The PDK used here is IHP SG13G2 with a modified .lib file: the timing, capacitance and power values were changed, while the .lef, .gds and wire RC files are unchanged. All results below are for the modified .lib, and differ from what the original PDK gives.

===== src/rtl/soc_boot_pkg.sv =====
// Shared types and helpers for the boot sequencer.
package soc_boot_pkg;

    localparam int BOOT_STATE_W = 3;

    typedef enum logic [BOOT_STATE_W-1:0] {
        HOLD,
        LOAD,
        RELEASE,
        RUN,
        HALT
    } boot_state_t;

    // Bits needed to hold n-1 for a counter that counts n cycles.
    function automatic int cnt_width(input int n);
        return (n < 2) ? 1 : $clog2(n);
    endfunction

endpackage


===== src/rtl/boot_cycle_counter.sv =====
// Loadable down-counter with zero flag; resets to and re-loads LOAD_VAL, saturates at zero.
module boot_cycle_counter #(
    parameter int               WIDTH    = 4,
    parameter logic [WIDTH-1:0] LOAD_VAL = '0
) (
    input  logic Clk_Core,
    input  logic Rst_Core_N,
    input  logic load,
    input  logic dec,
    output logic zero
);

    logic [WIDTH-1:0] count;

    always_ff @(posedge Clk_Core) begin
        if (!Rst_Core_N) begin
            count <= LOAD_VAL;
        end else if (load) begin
            count <= LOAD_VAL;
        end else if (dec && (count != '0)) begin
            count <= count - WIDTH'(1);
        end
    end

    assign zero = (count == '0);

endmodule


===== src/rtl/soc_boot_ctrl.sv =====
// Boot sequencer: holds the core in reset, streams NUM_WORDS words into instruction memory, then releases it.
// Optional run-cycle limit with sticky Halt is enabled by defining BOOT_RUN_LIMIT_EN.
//
//   state   | meaning
//   HOLD    | core reset asserted, hold counter running down
//   LOAD    | accepting source words, writing instruction memory
//   RELEASE | one cycle for the final write to land, core still in reset
//   RUN     | core released, Boot_Done high
//   HALT    | run limit reached, core back in reset, Halt high
module soc_boot_ctrl
    import soc_boot_pkg::*;
#(
    parameter int DATA_WIDTH      = 32,
    parameter int ADDR_WIDTH      = 8,
    parameter int NUM_WORDS       = 8,
    parameter int BASE_ADDR       = 0,
    parameter int RST_HOLD_CYCLES = 10,
    parameter int RUN_CYCLES      = 10
) (
    input  logic                  Clk_Core,
    input  logic                  Rst_Core_N,
    input  logic                  Src_Valid,
    input  logic [DATA_WIDTH-1:0] Src_Data,
    output logic                  Src_Ready,
    input  logic                  Reload,
    output logic                  Imem_We,
    output logic [ADDR_WIDTH-1:0] Imem_Addr,
    output logic [DATA_WIDTH-1:0] Imem_Wdata,
    output logic                  Core_Rst_N,
    output logic                  Boot_Done,
    output logic                  Halt
);

    localparam int                    WCNT_W    = ADDR_WIDTH + 1;
    localparam int                    HOLD_W    = cnt_width(RST_HOLD_CYCLES);
    localparam logic [HOLD_W-1:0]     HOLD_LOAD = HOLD_W'(RST_HOLD_CYCLES - 1);
    localparam logic [WCNT_W-1:0]     NUM_W     = WCNT_W'(NUM_WORDS);
    localparam logic [ADDR_WIDTH-1:0] BASE      = ADDR_WIDTH'(BASE_ADDR);

    if (RST_HOLD_CYCLES < 1 || RUN_CYCLES < 1 || NUM_WORDS < 0 || NUM_WORDS > (2 ** ADDR_WIDTH)) begin : g_param_check
        $error("soc_boot_ctrl: parameter out of range");
    end

    boot_state_t           state, state_nxt;
    logic [WCNT_W-1:0]     word_cnt, word_cnt_nxt, word_cnt_inc;
    logic                  src_ready_q, imem_we_q, core_rst_n_q, boot_done_q;
    logic [ADDR_WIDTH-1:0] imem_addr_q;
    logic [DATA_WIDTH-1:0] imem_wdata_q;
    logic                  handshake, rearm, hold_zero;

    assign handshake    = Src_Valid & src_ready_q;
    assign rearm        = Reload && ((state == RUN) || (state == HALT));
    assign word_cnt_inc = word_cnt + WCNT_W'(1);

    boot_cycle_counter #(.WIDTH(HOLD_W), .LOAD_VAL(HOLD_LOAD)) u_hold_cnt (
        .Clk_Core  (Clk_Core),
        .Rst_Core_N(Rst_Core_N),
        .load      (rearm),
        .dec       (state == HOLD),
        .zero      (hold_zero)
    );

`ifdef BOOT_RUN_LIMIT_EN
    localparam int                RUN_W    = cnt_width(RUN_CYCLES);
    localparam logic [RUN_W-1:0]  RUN_LOAD = RUN_W'(RUN_CYCLES - 1);

    logic run_zero;
    logic halt_q;

    // Every RUN entry comes through RELEASE, so loading there arms the limit on entry.
    boot_cycle_counter #(.WIDTH(RUN_W), .LOAD_VAL(RUN_LOAD)) u_run_cnt (
        .Clk_Core  (Clk_Core),
        .Rst_Core_N(Rst_Core_N),
        .load      (state == RELEASE),
        .dec       (state == RUN),
        .zero      (run_zero)
    );

    assign Halt = halt_q;
`else
    assign Halt = 1'b0;
`endif

    always_comb begin
        state_nxt    = state;
        word_cnt_nxt = word_cnt;
        case (state)
            HOLD: begin
                if (hold_zero) begin
                    state_nxt = (NUM_WORDS == 0) ? RELEASE : LOAD;
                end
            end
            LOAD: begin
                if (handshake) begin
                    word_cnt_nxt = word_cnt_inc;
                    if (word_cnt_inc == NUM_W) begin
                        state_nxt = RELEASE;
                    end
                end
            end
            RELEASE: state_nxt = RUN;
            RUN: begin
                if (rearm) begin
                    state_nxt = HOLD;
`ifdef BOOT_RUN_LIMIT_EN
                end else if (run_zero) begin
                    state_nxt = HALT;
`endif
                end
            end
            HALT: begin
                if (rearm) begin
                    state_nxt = HOLD;
                end
            end
            default: state_nxt = HOLD;
        endcase
        if (rearm) begin
            word_cnt_nxt = '0;
        end
    end

    // Outputs are registered from the next state so they line up with the state register.
    always_ff @(posedge Clk_Core) begin
        if (!Rst_Core_N) begin
            state        <= HOLD;
            word_cnt     <= '0;
            src_ready_q  <= 1'b0;
            imem_we_q    <= 1'b0;
            imem_addr_q  <= '0;
            imem_wdata_q <= '0;
            core_rst_n_q <= 1'b0;
            boot_done_q  <= 1'b0;
`ifdef BOOT_RUN_LIMIT_EN
            halt_q       <= 1'b0;
`endif
        end else begin
            state        <= state_nxt;
            word_cnt     <= word_cnt_nxt;
            src_ready_q  <= (state_nxt == LOAD);
            imem_we_q    <= handshake;
            if (handshake) begin
                imem_addr_q  <= BASE + word_cnt[ADDR_WIDTH-1:0];
                imem_wdata_q <= Src_Data;
            end
            core_rst_n_q <= (state_nxt == RUN);
            boot_done_q  <= (state_nxt == RUN);
`ifdef BOOT_RUN_LIMIT_EN
            halt_q       <= (state_nxt == HALT);
`endif
        end
    end

    assign Src_Ready  = src_ready_q;
    assign Imem_We    = imem_we_q;
    assign Imem_Addr  = imem_addr_q;
    assign Imem_Wdata = imem_wdata_q;
    assign Core_Rst_N = core_rst_n_q;
    assign Boot_Done  = boot_done_q;

endmodule


===== config.mk =====
export PLATFORM = ihp-sg13g2
export DESIGN_NAME = soc_boot_ctrl
export DESIGN_NICKNAME = d
export VERILOG_FILES = /design/src/rtl/soc_boot_pkg.sv /design/src/rtl/boot_cycle_counter.sv /design/src/rtl/soc_boot_ctrl.sv
export SDC_FILE = /design/constraint.sdc
export NUM_CORES = 1
export LEC_CHECK = 0
export ABC_AREA = 1
export ABC_CLOCK_PERIOD_IN_PS = 800
export BUFFER_PORTS_ARGS = -buffer_cell sg13g2_buf_2
export CAP_MARGIN = 20
export CORE_MARGIN = 20
export CORE_UTILIZATION = 47
export CTS_CLUSTER_DIAMETER = 100
export DETAILED_ROUTE_END_ITERATION = 8
export LIB_FILES = /design/modified/sg13g2_stdcell_typ_1p20V_25C.lib
export PLACE_DENSITY_LB_ADDON = 0.05
export SETUP_SLACK_MARGIN = 0.1
export SYNTH_ARGS = -nofsm -noshare
export SYNTH_HDL_FRONTEND = slang
export SYNTH_HIERARCHICAL = 1
export SYNTH_SLANG_ARGS = --single-unit

===== constraint.sdc =====
create_clock -name Clk_Core -period 0.8 [get_ports Clk_Core]
set_input_delay 0.12 -clock Clk_Core [delete_from_list [all_inputs] [get_ports Clk_Core]]
set_output_delay 0.12 -clock Clk_Core [all_outputs]
set_load 0.02 [all_outputs]

===== ihp-sg13g2_excerpts/config.mk =====
# Some lines of ihp-sg13g2/config.mk
# A value set with ?= is a default, which the design's own settings replace.
export DONT_USE_CELLS += \
sg13g2_lgcp_1 \
sg13g2_sighold \
sg13g2_slgcp_1 \
sg13g2_dfrbp_2
export MIN_ROUTING_LAYER    ?= Metal2
export MAX_ROUTING_LAYER    ?= Metal5

===== ihp-sg13g2_excerpts/tech.lef =====
# Some lines of ihp-sg13g2/lef/sg13g2_tech.lef
LAYER Metal1
  TYPE ROUTING ;
  DIRECTION HORIZONTAL ;
  PITCH 0.42 ;
  WIDTH 0.16 ;
END Metal1
LAYER Metal2
  TYPE ROUTING ;
  DIRECTION VERTICAL ;
  PITCH 0.48 ;
  WIDTH 0.20 ;
END Metal2
LAYER Metal3
  TYPE ROUTING ;
  DIRECTION HORIZONTAL ;
  PITCH 0.42 ;
  WIDTH 0.20 ;
END Metal3
LAYER Metal4
  TYPE ROUTING ;
  DIRECTION VERTICAL ;
  PITCH 0.48 ;
  WIDTH 0.20 ;
END Metal4
LAYER Metal5
  TYPE ROUTING ;
  DIRECTION HORIZONTAL ;
  PITCH 0.42 ;
  WIDTH 0.20 ;
END Metal5
# Some lines of ihp-sg13g2/lef/sg13g2_stdcell.lef
SITE CoreSite
  CLASS CORE ;
  SIZE 0.48 BY 3.78 ;
END CoreSite

===== ihp-sg13g2_excerpts/setRC.tcl =====
# Some lines of ihp-sg13g2/setRC.tcl
# kohm/um and pF/um, for estimates until the routed wires are extracted.
set_layer_rc -layer Metal2 -resistance 2.53519E-03 -capacitance 1.69121E-04
set_layer_rc -layer Metal3 -resistance 1.54329E-03 -capacitance 1.82832E-04
set_layer_rc -layer Metal4 -resistance 6.31424E-04 -capacitance 1.66454E-04
set_layer_rc -layer Metal5 -resistance 6.84051E-04 -capacitance 8.57431E-05
set_wire_rc -signal -resistance 2.07259E-03 -capacitance 1.73072E-04
set_wire_rc -clock -resistance 2.48603E-03 -capacitance 1.44812E-04

===== ihp-sg13g2_excerpts/modified/cells.lib =====
/* modified .lib (not the original values) */
/* An excerpt, not the whole library; the values are the modified ones that the flow read. Cells:
   for some kinds of gate, the type with the most total area after synthesis. It also covers part of
   the worst setup path after synthesis. Delay tables are given for some arcs of that path, cut to
   the rows and columns near its slews and loads. The other tables are samples, cut to their first
   index points. Everything else is left out. */
/* /design/modified/sg13g2_stdcell_typ_1p20V_25C.lib (modified) */
library (sg13g2_stdcell_typ_1p20V_25C) {
  delay_model : table_lookup;
  capacitive_load_unit (1,pf);
  leakage_power_unit : "1pW";
  time_unit : "1ns";
  voltage_unit : "1V";
  nom_voltage : 1.2;
  power_lut_template (POWER_7x7ds1) {
    variable_1 : input_transition_time;
    variable_2 : total_output_net_capacitance;
  }
  lu_table_template (TIMING_DELAY_7x7ds1) {
    variable_1 : input_net_transition;
    variable_2 : total_output_net_capacitance;
  }
  power_lut_template (passive_POWER_7x1ds1) {
    variable_1 : input_transition_time;
  }
  cell (sg13g2_a21oi_1) {
    area : 9.072;
    cell_leakage_power : 81.2787;
    pin (Y) {
      direction : "output";
      function : "!((A1*A2)+B1)";
      timing () {
        related_pin : "A1";
        timing_sense : negative_unate;
        timing_type : combinational;
        cell_rise (TIMING_DELAY_7x7ds1) {
          index_1 ("0.0186, 0.0966, 0.174");
          index_2 ("0.001, 0.0234, 0.039");
          values ( \
            "0.055354, 0.21087, 0.317108", \
            "0.0857244, 0.249171, 0.35591", \
            "0.102349, 0.281373, 0.389471" \
          );
        }
      }
    }
    pin (A1) {
      direction : "input";
      capacitance : 0.00277281;
      rise_capacitance : 0.00274705;
      fall_capacitance : 0.00279857;
    }
    pin (A2) {
      direction : "input";
      capacitance : 0.00280553;
      rise_capacitance : 0.00284815;
      fall_capacitance : 0.00276291;
    }
    pin (B1) {
      direction : "input";
      capacitance : 0.00264803;
      rise_capacitance : 0.0027129;
      fall_capacitance : 0.00258317;
    }
  }
  cell (sg13g2_and2_1) {
    area : 9.072;
    cell_leakage_power : 147.243;
    pin (X) {
      direction : "output";
      function : "(A*B)";
      timing () {
        related_pin : "A";
        timing_sense : positive_unate;
        timing_type : combinational;
        cell_rise (TIMING_DELAY_7x7ds1) {
          index_1 ("0.0186, 0.0966, 0.174");
          index_2 ("0.001, 0.0234");
          values ( \
            "0.0696124, 0.141836", \
            "0.103412, 0.176657", \
            "0.125592, 0.199705" \
          );
        }
      }
    }
    pin (A) {
      direction : "input";
      capacitance : 0.0020849;
      rise_capacitance : 0.00208638;
      fall_capacitance : 0.00208341;
    }
    pin (B) {
      direction : "input";
      capacitance : 0.00207962;
      rise_capacitance : 0.00212339;
      fall_capacitance : 0.00203585;
    }
  }
  cell (sg13g2_buf_1) {
    area : 7.2576;
    cell_leakage_power : 81.6346;
    pin (X) {
      direction : "output";
      function : "A";
    }
    pin (A) {
      direction : "input";
      capacitance : 0.00233129;
      rise_capacitance : 0.00236151;
      fall_capacitance : 0.00230107;
    }
  }
  cell (sg13g2_buf_4) {
    area : 14.5152;
    pin (X) {
      direction : "output";
      function : "A";
      timing () {
        related_pin : "A";
        timing_sense : positive_unate;
        timing_type : combinational;
        cell_fall (TIMING_DELAY_7x7ds1) {
          index_1 ("0.0186, 0.0966");
          index_2 ("0.001, 0.0936, 0.156");
          values ( \
            "0.0537024, 0.108916, 0.139371", \
            "0.0858668, 0.141947, 0.172537" \
          );
        }
      }
    }
    pin (A) {
      direction : "input";
      capacitance : 0.00381321;
      rise_capacitance : 0.00397498;
      fall_capacitance : 0.00365146;
    }
  }
  cell (sg13g2_dfrbpq_1) {
    area : 48.9888;
    cell_leakage_power : 347.151;
    pin (Q) {
      direction : "output";
      function : "IQ";
      timing () {
        related_pin : "CLK";
        timing_sense : non_unate;
        timing_type : rising_edge;
        cell_rise (TIMING_DELAY_7x7ds1) {
          index_1 ("0.0186, 0.0966, 0.174");
          index_2 ("0.0234, 0.039, 0.0648");
          values ( \
            "0.23928, 0.286062, 0.363681", \
            "0.280478, 0.327385, 0.404618", \
            "0.30807, 0.354965, 0.432186" \
          );
        }
      }
    }
    pin (CLK) {
      direction : "input";
      capacitance : 0.00271429;
      rise_capacitance : 0.00290996;
      fall_capacitance : 0.002486;
      internal_power () {
        rise_power (passive_POWER_7x1ds1) {
          index_1 ("0.0186, 0.0966, 0.174");
          values ( \
            "0.00684902, 0.00660951, 0.00662588" \
          );
        }
      }
    }
    pin (D) {
      direction : "input";
      capacitance : 0.00139123;
      rise_capacitance : 0.00138134;
      fall_capacitance : 0.00140113;
    }
    pin (RESET_B) {
      direction : "input";
      capacitance : 0.00498493;
      rise_capacitance : 0.00499466;
      fall_capacitance : 0.00497681;
    }
    ff (IQ,IQN) {
      clear : "RESET_B'";
      clocked_on : "CLK";
      next_state : "D";
    }
  }
  cell (sg13g2_inv_1) {
    area : 5.4432;
    cell_leakage_power : 35.9118;
    pin (Y) {
      direction : "output";
      function : "!(A)";
      internal_power () {
        related_pin : "A";
        rise_power (POWER_7x7ds1) {
          index_1 ("0.0186, 0.0966");
          index_2 ("0.001, 0.0234, 0.039");
          values ( \
            "0.00119951, 0.0015425, 0.00153778", \
            "0.00119916, 0.00135157, 0.00141213" \
          );
        }
      }
    }
    pin (A) {
      direction : "input";
      capacitance : 0.00235131;
      rise_capacitance : 0.00239374;
      fall_capacitance : 0.00230888;
    }
  }
  cell (sg13g2_inv_4) {
    area : 10.8864;
    pin (Y) {
      direction : "output";
      function : "!(A)";
      timing () {
        related_pin : "A";
        timing_sense : negative_unate;
        timing_type : combinational;
        cell_rise (TIMING_DELAY_7x7ds1) {
          index_1 ("0.0186, 0.0966");
          index_2 ("0.001, 0.0936");
          values ( \
            "0.0178797, 0.0903183", \
            "0.0332406, 0.135702" \
          );
        }
      }
    }
    pin (A) {
      direction : "input";
      capacitance : 0.0092013;
      rise_capacitance : 0.00936629;
      fall_capacitance : 0.00903624;
    }
  }
  cell (sg13g2_nand2_2) {
    area : 10.8864;
    cell_leakage_power : 110.811;
    pin (Y) {
      direction : "output";
      function : "!(A*B)";
      timing () {
        related_pin : "A";
        timing_sense : negative_unate;
        timing_type : combinational;
        cell_fall (TIMING_DELAY_7x7ds1) {
          index_1 ("0.0186, 0.0966");
          index_2 ("0.001, 0.0468, 0.078");
          values ( \
            "0.0235951, 0.109214, 0.165737", \
            "0.0413646, 0.144402, 0.201612" \
          );
        }
      }
      timing () {
        related_pin : "B";
        timing_sense : negative_unate;
        timing_type : combinational;
        cell_fall (TIMING_DELAY_7x7ds1) {
          index_1 ("0.0186, 0.0966, 0.174, 0.3294");
          index_2 ("0.001, 0.0468");
          values ( \
            "0.0285088, 0.113207", \
            "0.0487522, 0.14463", \
            "0.0601174, 0.171448", \
            "0.074322, 0.215476" \
          );
        }
      }
    }
    pin (A) {
      direction : "input";
      capacitance : 0.0044733;
      rise_capacitance : 0.00454738;
      fall_capacitance : 0.00439922;
    }
    pin (B) {
      direction : "input";
      capacitance : 0.0045705;
      rise_capacitance : 0.00476185;
      fall_capacitance : 0.00437916;
    }
  }
  cell (sg13g2_nor2_1) {
    area : 7.2576;
    cell_leakage_power : 82.0943;
    pin (Y) {
      direction : "output";
      function : "!(A+B)";
      timing () {
        related_pin : "B";
        timing_sense : negative_unate;
        timing_type : combinational;
        cell_fall (TIMING_DELAY_7x7ds1) {
          index_1 ("0.0186, 0.0966, 0.174");
          index_2 ("0.001, 0.0234");
          values ( \
            "0.0142602, 0.0479314", \
            "0.0280777, 0.0778577", \
            "0.0354533, 0.100202" \
          );
        }
      }
      internal_power () {
        related_pin : "B";
        rise_power (POWER_7x7ds1) {
          index_1 ("0.0186, 0.0966");
          index_2 ("0.001, 0.0234, 0.039");
          values ( \
            "0.00199674, 0.00237021, 0.00237245", \
            "0.00192217, 0.00214379, 0.00217554" \
          );
        }
      }
    }
    pin (A) {
      direction : "input";
      capacitance : 0.00273661;
      rise_capacitance : 0.00271096;
      fall_capacitance : 0.00276226;
    }
    pin (B) {
      direction : "input";
      capacitance : 0.00262715;
      rise_capacitance : 0.00269349;
      fall_capacitance : 0.00256081;
    }
  }
  cell (sg13g2_o21ai_1) {
    area : 9.072;
    cell_leakage_power : 87.3816;
    pin (Y) {
      direction : "output";
      function : "!((A1+A2)*B1)";
      timing () {
        related_pin : "A1";
        timing_sense : negative_unate;
        timing_type : combinational;
        cell_rise (TIMING_DELAY_7x7ds1) {
          index_1 ("0.0186, 0.0966");
          index_2 ("0.001, 0.0234, 0.039");
          values ( \
            "0.0608258, 0.203501, 0.301195", \
            "0.086767, 0.232989, 0.330942" \
          );
        }
      }
    }
    pin (A1) {
      direction : "input";
      capacitance : 0.00310183;
      rise_capacitance : 0.00318705;
      fall_capacitance : 0.00301661;
    }
    pin (A2) {
      direction : "input";
      capacitance : 0.00307335;
      rise_capacitance : 0.00324534;
      fall_capacitance : 0.00290137;
    }
    pin (B1) {
      direction : "input";
      capacitance : 0.00295286;
      rise_capacitance : 0.00303565;
      fall_capacitance : 0.00287007;
    }
  }
  cell (sg13g2_or2_1) {
    area : 9.072;
    cell_leakage_power : 63.1923;
    pin (X) {
      direction : "output";
      function : "(A+B)";
      timing () {
        related_pin : "A";
        timing_sense : positive_unate;
        timing_type : combinational;
        cell_rise (TIMING_DELAY_7x7ds1) {
          index_1 ("0.0186, 0.0966");
          index_2 ("0.001, 0.0234, 0.039");
          values ( \
            "0.0434024, 0.0942026, 0.127646", \
            "0.0720184, 0.123222, 0.156706" \
          );
        }
      }
    }
    pin (A) {
      direction : "input";
      capacitance : 0.00227125;
      rise_capacitance : 0.00226256;
      fall_capacitance : 0.00227993;
    }
    pin (B) {
      direction : "input";
      capacitance : 0.00211335;
      rise_capacitance : 0.00216104;
      fall_capacitance : 0.00206565;
    }
  }
  cell (sg13g2_tiehi) {
    area : 7.2576;
    cell_leakage_power : 31.9364;
    pin (L_HI) {
      direction : "output";
      function : "1";
    }
  }
  cell (sg13g2_xnor2_1) {
    area : 14.5152;
    cell_leakage_power : 185.029;
    pin (Y) {
      direction : "output";
      function : "!(A^B)";
      timing () {
        related_pin : "A";
        timing_sense : non_unate;
        timing_type : combinational;
        cell_rise (TIMING_DELAY_7x7ds1) {
          index_1 ("0.0186, 0.0966");
          index_2 ("0.001, 0.0234, 0.039");
          values ( \
            "0.0565719, 0.193872, 0.287401", \
            "0.0852153, 0.227326, 0.321234" \
          );
        }
      }
    }
    pin (A) {
      direction : "input";
      capacitance : 0.00539692;
      rise_capacitance : 0.00542878;
      fall_capacitance : 0.00536506;
    }
    pin (B) {
      direction : "input";
      capacitance : 0.00488478;
      rise_capacitance : 0.00490523;
      fall_capacitance : 0.00486433;
    }
  }
}

The following results are with the modified .lib, not the original.
Word-level counts from Yosys, hierarchy flattened
Cells that the tools add are included.
Operators by class
  $add $sub $neg: 2
  eq/ne operators: 7
  multiplexer cells: 5
  bitwise gates (word level): 2
  reduce and logical (&&, ||, !) cells: 9
Operators with widths (count)
  3-bit 2-to-1 mux: 4
  3-bit case mux with 4 select lines: 1
  9-bit by 1-bit adder with 9-bit output (second input constant): 1
  3-bit by 2-bit equality test with 1-bit output (second input constant): 3
  9-bit by 4-bit equality test with 1-bit output (second input constant): 1
  3-bit by 1-bit equality test with 1-bit output (second input constant): 2
  4-bit logical NOT: 1
  4-bit nonzero test: 1
  2-bit OR reduction: 2
  4-bit by 1-bit subtractor with 4-bit output (second input constant): 1
  3-bit equality test (second input constant): 1
  3-bit logical NOT: 1
  1-bit logical AND: 2
  2-bit AND reduction: 1
  1-bit AND: 1
  1-bit logical OR: 1
  1-bit NOT: 1
Storage, ports and cells
  bits in registers: 59
  input bits: 36
  output and inout bits: 45

Depth between registers and ports, before layout
  depth after elaboration: 6
  mapped depth: 10
  mapped depth without buffers: 10

Modules after synthesis
The synthesis kept the hierarchy.
By module, submodules not included
  soc_boot_ctrl: instances 1, cells each 265, area each 4398.1 um2
  boot_cycle_counter: instances 1, cells each 30, area each 410.1 um2

Worst setup path before layout
OpenSTA, ideal clock, no wires.
  kind: reg-to-reg
  start: register src_ready_q (netlist: Src_Ready)
  end: register word_cnt[7]
  setup time: 129 ps
  arrival time: 739 ps
  data required time: 671 ps
  slack: -67 ps
  stages on the path, launching flop included: 11
  path buffers: 1
  cell sequence: dfrbpq_1 nand2_2 buf_4 inv_4 nand2_2 nor2b_2 nand2_2 nor3_2 nor2b_2 nor2_1 nor3_2
On the way
  cells in the longest elaborated chain, start to end: 2
Ends and longest elaborated chain
  start, declared: RTL line soc_boot_ctrl.sv:46  | logic src_ready_q, imem_we_q, core_rst_n_q, boot_done_q;
  start signal, assigned: RTL line soc_boot_ctrl.sv:140  | src_ready_q <= (state_nxt == LOAD);
  1-bit AND: RTL line soc_boot_ctrl.sv:51  | assign handshake = Src_Valid & src_ready_q;
  2-bit AND reduction (no line)
  end signal, assigned: RTL line soc_boot_ctrl.sv:139  | word_cnt <= word_cnt_nxt;
  end, declared: RTL line soc_boot_ctrl.sv:45  | logic [WCNT_W-1:0] word_cnt, word_cnt_nxt, word_cnt_inc;
Every way passes these cells.
A chain may end at the register's enable or synchronous reset.

Worst setup path in the final report
  start: register state[1]
  end: register word_cnt[5]
On the way
  cells in the longest elaborated chain, start to end: 4
  elaborated cells on any way between the ends: 7
Ends and longest elaborated chain
  start, declared: RTL line soc_boot_ctrl.sv:44  | boot_state_t state, state_nxt;
  start signal, assigned: RTL line soc_boot_ctrl.sv:138  | state <= state_nxt;
  3-bit by 2-bit equality test with 1-bit output or 3-bit equality test (tied branches): RTL line soc_boot_ctrl.sv:52  | assign rearm = Reload && ((state == RUN) || (state == HALT));
  1-bit logical OR (*): RTL line soc_boot_ctrl.sv:52
  1-bit logical AND (*): RTL line soc_boot_ctrl.sv:52
  via rearm: RTL line soc_boot_ctrl.sv:49  | logic handshake, rearm, hold_zero;
  2-bit OR reduction (no line) (*)
Mark *: on every way through the listed nets, which the timed path passes. The rest lies on a longest branch.

The excerpt's cells in the synthesized netlist
Instances and area
  dfrbpq_1: count 59, total area 2890.3 um2
  nor2_1: count 99, total area 718.5 um2
  inv_1: count 18, total area 98.0 um2
  buf_1: count 13, total area 94.3 um2
  nand2_2: count 6, total area 65.3 um2
  a21oi_1: count 4, total area 36.3 um2
  xnor2_1: count 2, total area 29.0 um2
  o21ai_1: count 2, total area 18.1 um2
  buf_4: count 1, total area 14.5 um2
  tiehi: count 2, total area 14.5 um2
  inv_4: count 1, total area 10.9 um2
  and2_1: count 1, total area 9.1 um2
  or2_1: count 1, total area 9.1 um2
  other types (14): count 86, total area 800.2 um2
  total: count 295, total area 4808.2 um2

Worst setup path after synthesis, arc by arc
OpenSTA, ideal clock, no wires.
Start of the path
  kind: reg-to-reg
  launch clock arrival: 0.0000 ns
Arc by arc
  dfrbpq_1: timing arc CLK -> Q, transitions rise -> rise, input slew 0.0000 ns, output load 0.0248 pF, arc delay 0.2335 ns, output arrival 0.2335 ns
  nand2_2: timing arc B -> Y, transitions rise -> fall, input slew 0.1173 ns, output load 0.0036 pF, arc delay 0.0576 ns, output arrival 0.2911 ns
  buf_4: timing arc A -> X, transitions fall -> fall, input slew 0.0294 ns, output load 0.0266 pF, arc delay 0.0735 ns, output arrival 0.3646 ns
  inv_4: timing arc A -> Y, transitions fall -> rise, input slew 0.0304 ns, output load 0.0122 pF, arc delay 0.0295 ns, output arrival 0.3941 ns
  nand2_2: timing arc B -> Y, transitions rise -> fall, input slew 0.0238 ns, output load 0.0174 pF, arc delay 0.0604 ns, output arrival 0.4546 ns
  nor2b_2: timing arc A -> Y, transitions fall -> rise, input slew 0.0612 ns, output load 0.0121 pF, arc delay 0.0500 ns, output arrival 0.5046 ns
  nand2_2: timing arc A -> Y, transitions rise -> fall, input slew 0.0482 ns, output load 0.0120 pF, arc delay 0.0525 ns, output arrival 0.5571 ns
  nor3_2: timing arc C -> Y, transitions fall -> rise, input slew 0.0458 ns, output load 0.0078 pF, arc delay 0.0556 ns, output arrival 0.6127 ns
  nor2b_2: timing arc B_N -> Y, transitions rise -> rise, input slew 0.0576 ns, output load 0.0054 pF, arc delay 0.0718 ns, output arrival 0.6846 ns
  nor2_1: timing arc B -> Y, transitions rise -> fall, input slew 0.0284 ns, output load 0.0049 pF, arc delay 0.0222 ns, output arrival 0.7067 ns
  nor3_2: timing arc C -> Y, transitions fall -> rise, input slew 0.0217 ns, output load 0.0014 pF, arc delay 0.0318 ns, output arrival 0.7385 ns
End of the path
  arrival time: 0.7385 ns
  data required time: 0.6713 ns
  slack: -0.0672 ns

The following results are with the modified .lib, not the original.
==> results.yml <==
layout:
  nets: 583
  layout-drive-gt1-share: 0.336
  fillers: 353
  syn2layout_area_growth_pct: 67.7
  fin_util: 0.814
  insertedDiodeCount: 0
  layoutNonFillerInstCount: 559
logic_synthesis:
  yosys.area.top_type: "dfrbpq_1"
  synthMuxAreaShare: 0
  avgSynthCellArea_um2: 16.3
  yosysWarnings: 4
  synth_comb_area_leader: "simple AND/OR/NAND/NOR gates"
  ys_ff_latch: 59
  synth-xor-area-share: 0.00906
  synthTopCellsByArea: "dfrbpq_1 60%, nor2_1 15%, nor3_1 9.8%"
  synthSimpleGateAreaFrac: 0.322
  synthesis.area_um2: 4810
  synth_ff_type: "dfrbpq_1"
  synth_top_area_share: 0.601
  synth_cell_types: 27
  synth_commonest_cells: "99 x nor2_1, 59 x dfrbpq_1, 52 x nor3_1"
  synth_compound_area_frac: 0.0113
  ys_seq_area_frac: 0.601
  synthCells: 295
  synthMostInstantiatedCell: "nor2_1"
place:
  gp_congestion: 0.490
  io_buffers: 79
  dp.cells: 453
  dp_hpwl_um: 7580
hold_path:
  hold_class: "input pin to flip-flop"
clock_network:
  cts_buffers: 17
  cts_root_buf: "buf_4"
  clock_latency_ps: 280
  cts_sinks: 59
  cts_buffer_depth: 2
  clk_pin_slew_worst_paths_ps: 30
  cts_tree: "built"
  cts-htree-levels: 4
global_route:
  grtUsageTotal: 0.0775
  grt-ovfl-total: 0
  antenna_found_initial: 0
  grt_pass1_wl_um: 16700
  grt_max_degree: 17
  grt_pass1_vias: 2598
critical_path:
  reg2reg_slack_ps: 7
  path_cells: "inv_2, nand3_1, a21oi_2, nand2b_2, buf_8, nor3_1"
  end_kind: "flip-flop"
  crit_path_start_kind: "flip-flop"
  cp.required_ps: 960
  cp.arrival_ps: 960
  crit_type: "flip-flop to flip-flop"
  cp_slowest_cell: "dfrbpq_2"
  crit_fanout: 8
  path_buf_inv: 2
  slowest_delay_ps: 210
  path_delay_family: "simple AND/OR/NAND/NOR gates"
status:
  status: "complete, but fails checks"
  violations: "fanout limit"
sta:
  tightest_slew_ps: 168
  min_period_ps: 793
  slew_headroom: 0.933
  hold_viol_final: 0
  hold-worst-slack_ps: 13.8
  finalSetupViolCount: 0
  fin_skew_ps: 3.96
  drv_fanout: 1
  slew_violations: 0
  rsz0062_at_grt: "yes"
  fmax_ghz: 1.26
  layout_worst_path_cycle_share: 0.991
floorplan:
  die_w_um: 141
  die_h_um: 141
  ios: 81
  well_tap_count: 0
  rows: 26
  initial_core_util: 0.485
  die_area_um2: 19900
  coreArea_um2: 9910
drt:
  drtPass1Iterations: 4
  num_vias: 2806
  ant_nets: 0
  drc_errors: 0
  wl_per_cell_um: 23.9
  routed_wirelength_um: 13400
  drt_iter0_markers: 210
  drt-vias-per-instance: 5.02
power:
  pwr_density_cell_nw_per_um2: 755
  clkPwrFrac: 0.453
  comb_power_share: 0.115
  fin_total_pwr_mw: 6.09
  sw_frac_of_total: 0.217
  pwr-share-seq: 0.432
  p_int_mw: 4.77
  leakage_nw: 133
  ir_drop_v: 0.0108
  p_sw_mw: 1.32
job:
  drv_cap: 0
final timing paths:
kind | start | depth (start not counted) | endpoint
max reg2reg | state[1] | 6 | word_cnt[5]
min | Rst_Core_N | 3 | Imem_Addr[0]
max | state[1] | 6 | word_cnt[5]
min reg2reg | Imem_Wdata[15] | 2 | Imem_Wdata[15]
cells by family after synthesis:
kind of cell / Yosys count
and+or+nand+nor: 187
DFF: 59
buffers and inverters: 37
AOI/OAI and AO/OA: 6
xor gates and xnor gates: 3
other: 3
power by group through the flow:
stage	clock network (mW)	registers [mW]	logic, mW
after CTS	2.75	2.61	0.585
after detailed placement	0	2.63	0.439
final	2.76	2.63	0.701
after global placement	0	2.63	0.433
after global routing	2.91	2.63	0.757
after floorplan	0	2.67	0.196
placed cells by master, fill, tap and decap left out:
master / count
nor2_1: 92
nor2b_1: 6
nand3_1: 3
nor4_1: 1
dlygate4sd3_1: 36
nor2_2: 8
nand2b_2: 1
buf_4: 10
nand4_1: 1
buf_8: 40
inv_1: 14
a21oi_2: 2
a21oi_1: 2
buf_1: 70
dfrbpq_2: 28
inv_2: 6
nor2b_2: 4
and2_1: 1
inv_4: 1
xnor2_1: 2
nor3_1: 45
or2_1: 1
nand2_2: 11
dfrbpq_1: 31
o21ai_1: 2
xor2_1: 1
nor3_2: 10
tiehi: 59
nand2_1: 3
buf_2: 67
tielo: 1
cell type report:
type,count,area [µm²],area share
Sequential cell,59,2940,0.365
Timing Repair Buffer,192,2290,0.284
Multi-Input combinational cell,196,1760,0.219
Clock buffer,31,503,0.0623
Tie cell,60,435,0.0540
Inverter,21,131,0.0162
flip-flops by register name, summed over array words and instances, names as in the netlist:
register          cells
Boot_Done             1
Imem_Addr             8
Imem_Wdata           32
Imem_We               1
Src_Ready             1
state                 3
u_hold_cnt/count      4
word_cnt              9
metal layers:
| metal | wire (µm) | vias to the layer above | global-route usage |
|---|---|---|---|
| Metal3 | 4810 | 99 | 0.101 |
| Metal5 | 0 | - | 0 |
| Metal2 | 7830 | 1272 | 0.224 |
| Metal1 | - | 1435 | - |
| Metal4 | 722 | 0 | 0.000715 |
tightest hold or removal path, cell delays in order:
cell and delay [ps]:
buf_2 60, o21ai_1 40, a21oi_1 40
per-stage QoR:
stage                     setup slack (ps)  cell area [µm²]  TNS (ps)
after floorplan                      -32.2             5240     -63.9
after global placement              -0.287             6130    -0.287
after detailed placement             -33.6             6130      -144
after CTS                             5.83             7540         0
after global routing                 -33.4             8060      -281
final                                 6.88             8060         0
timing repair:
item                       CTS  global route
pin swaps                    4             5
gates resized for setup     43            57
setup buffers               20            19
hold endpoints to repair    34             1
hold buffers                35             1
setup endpoints to repair   74            95
Note: power is estimated with default switching activity, not from simulation.
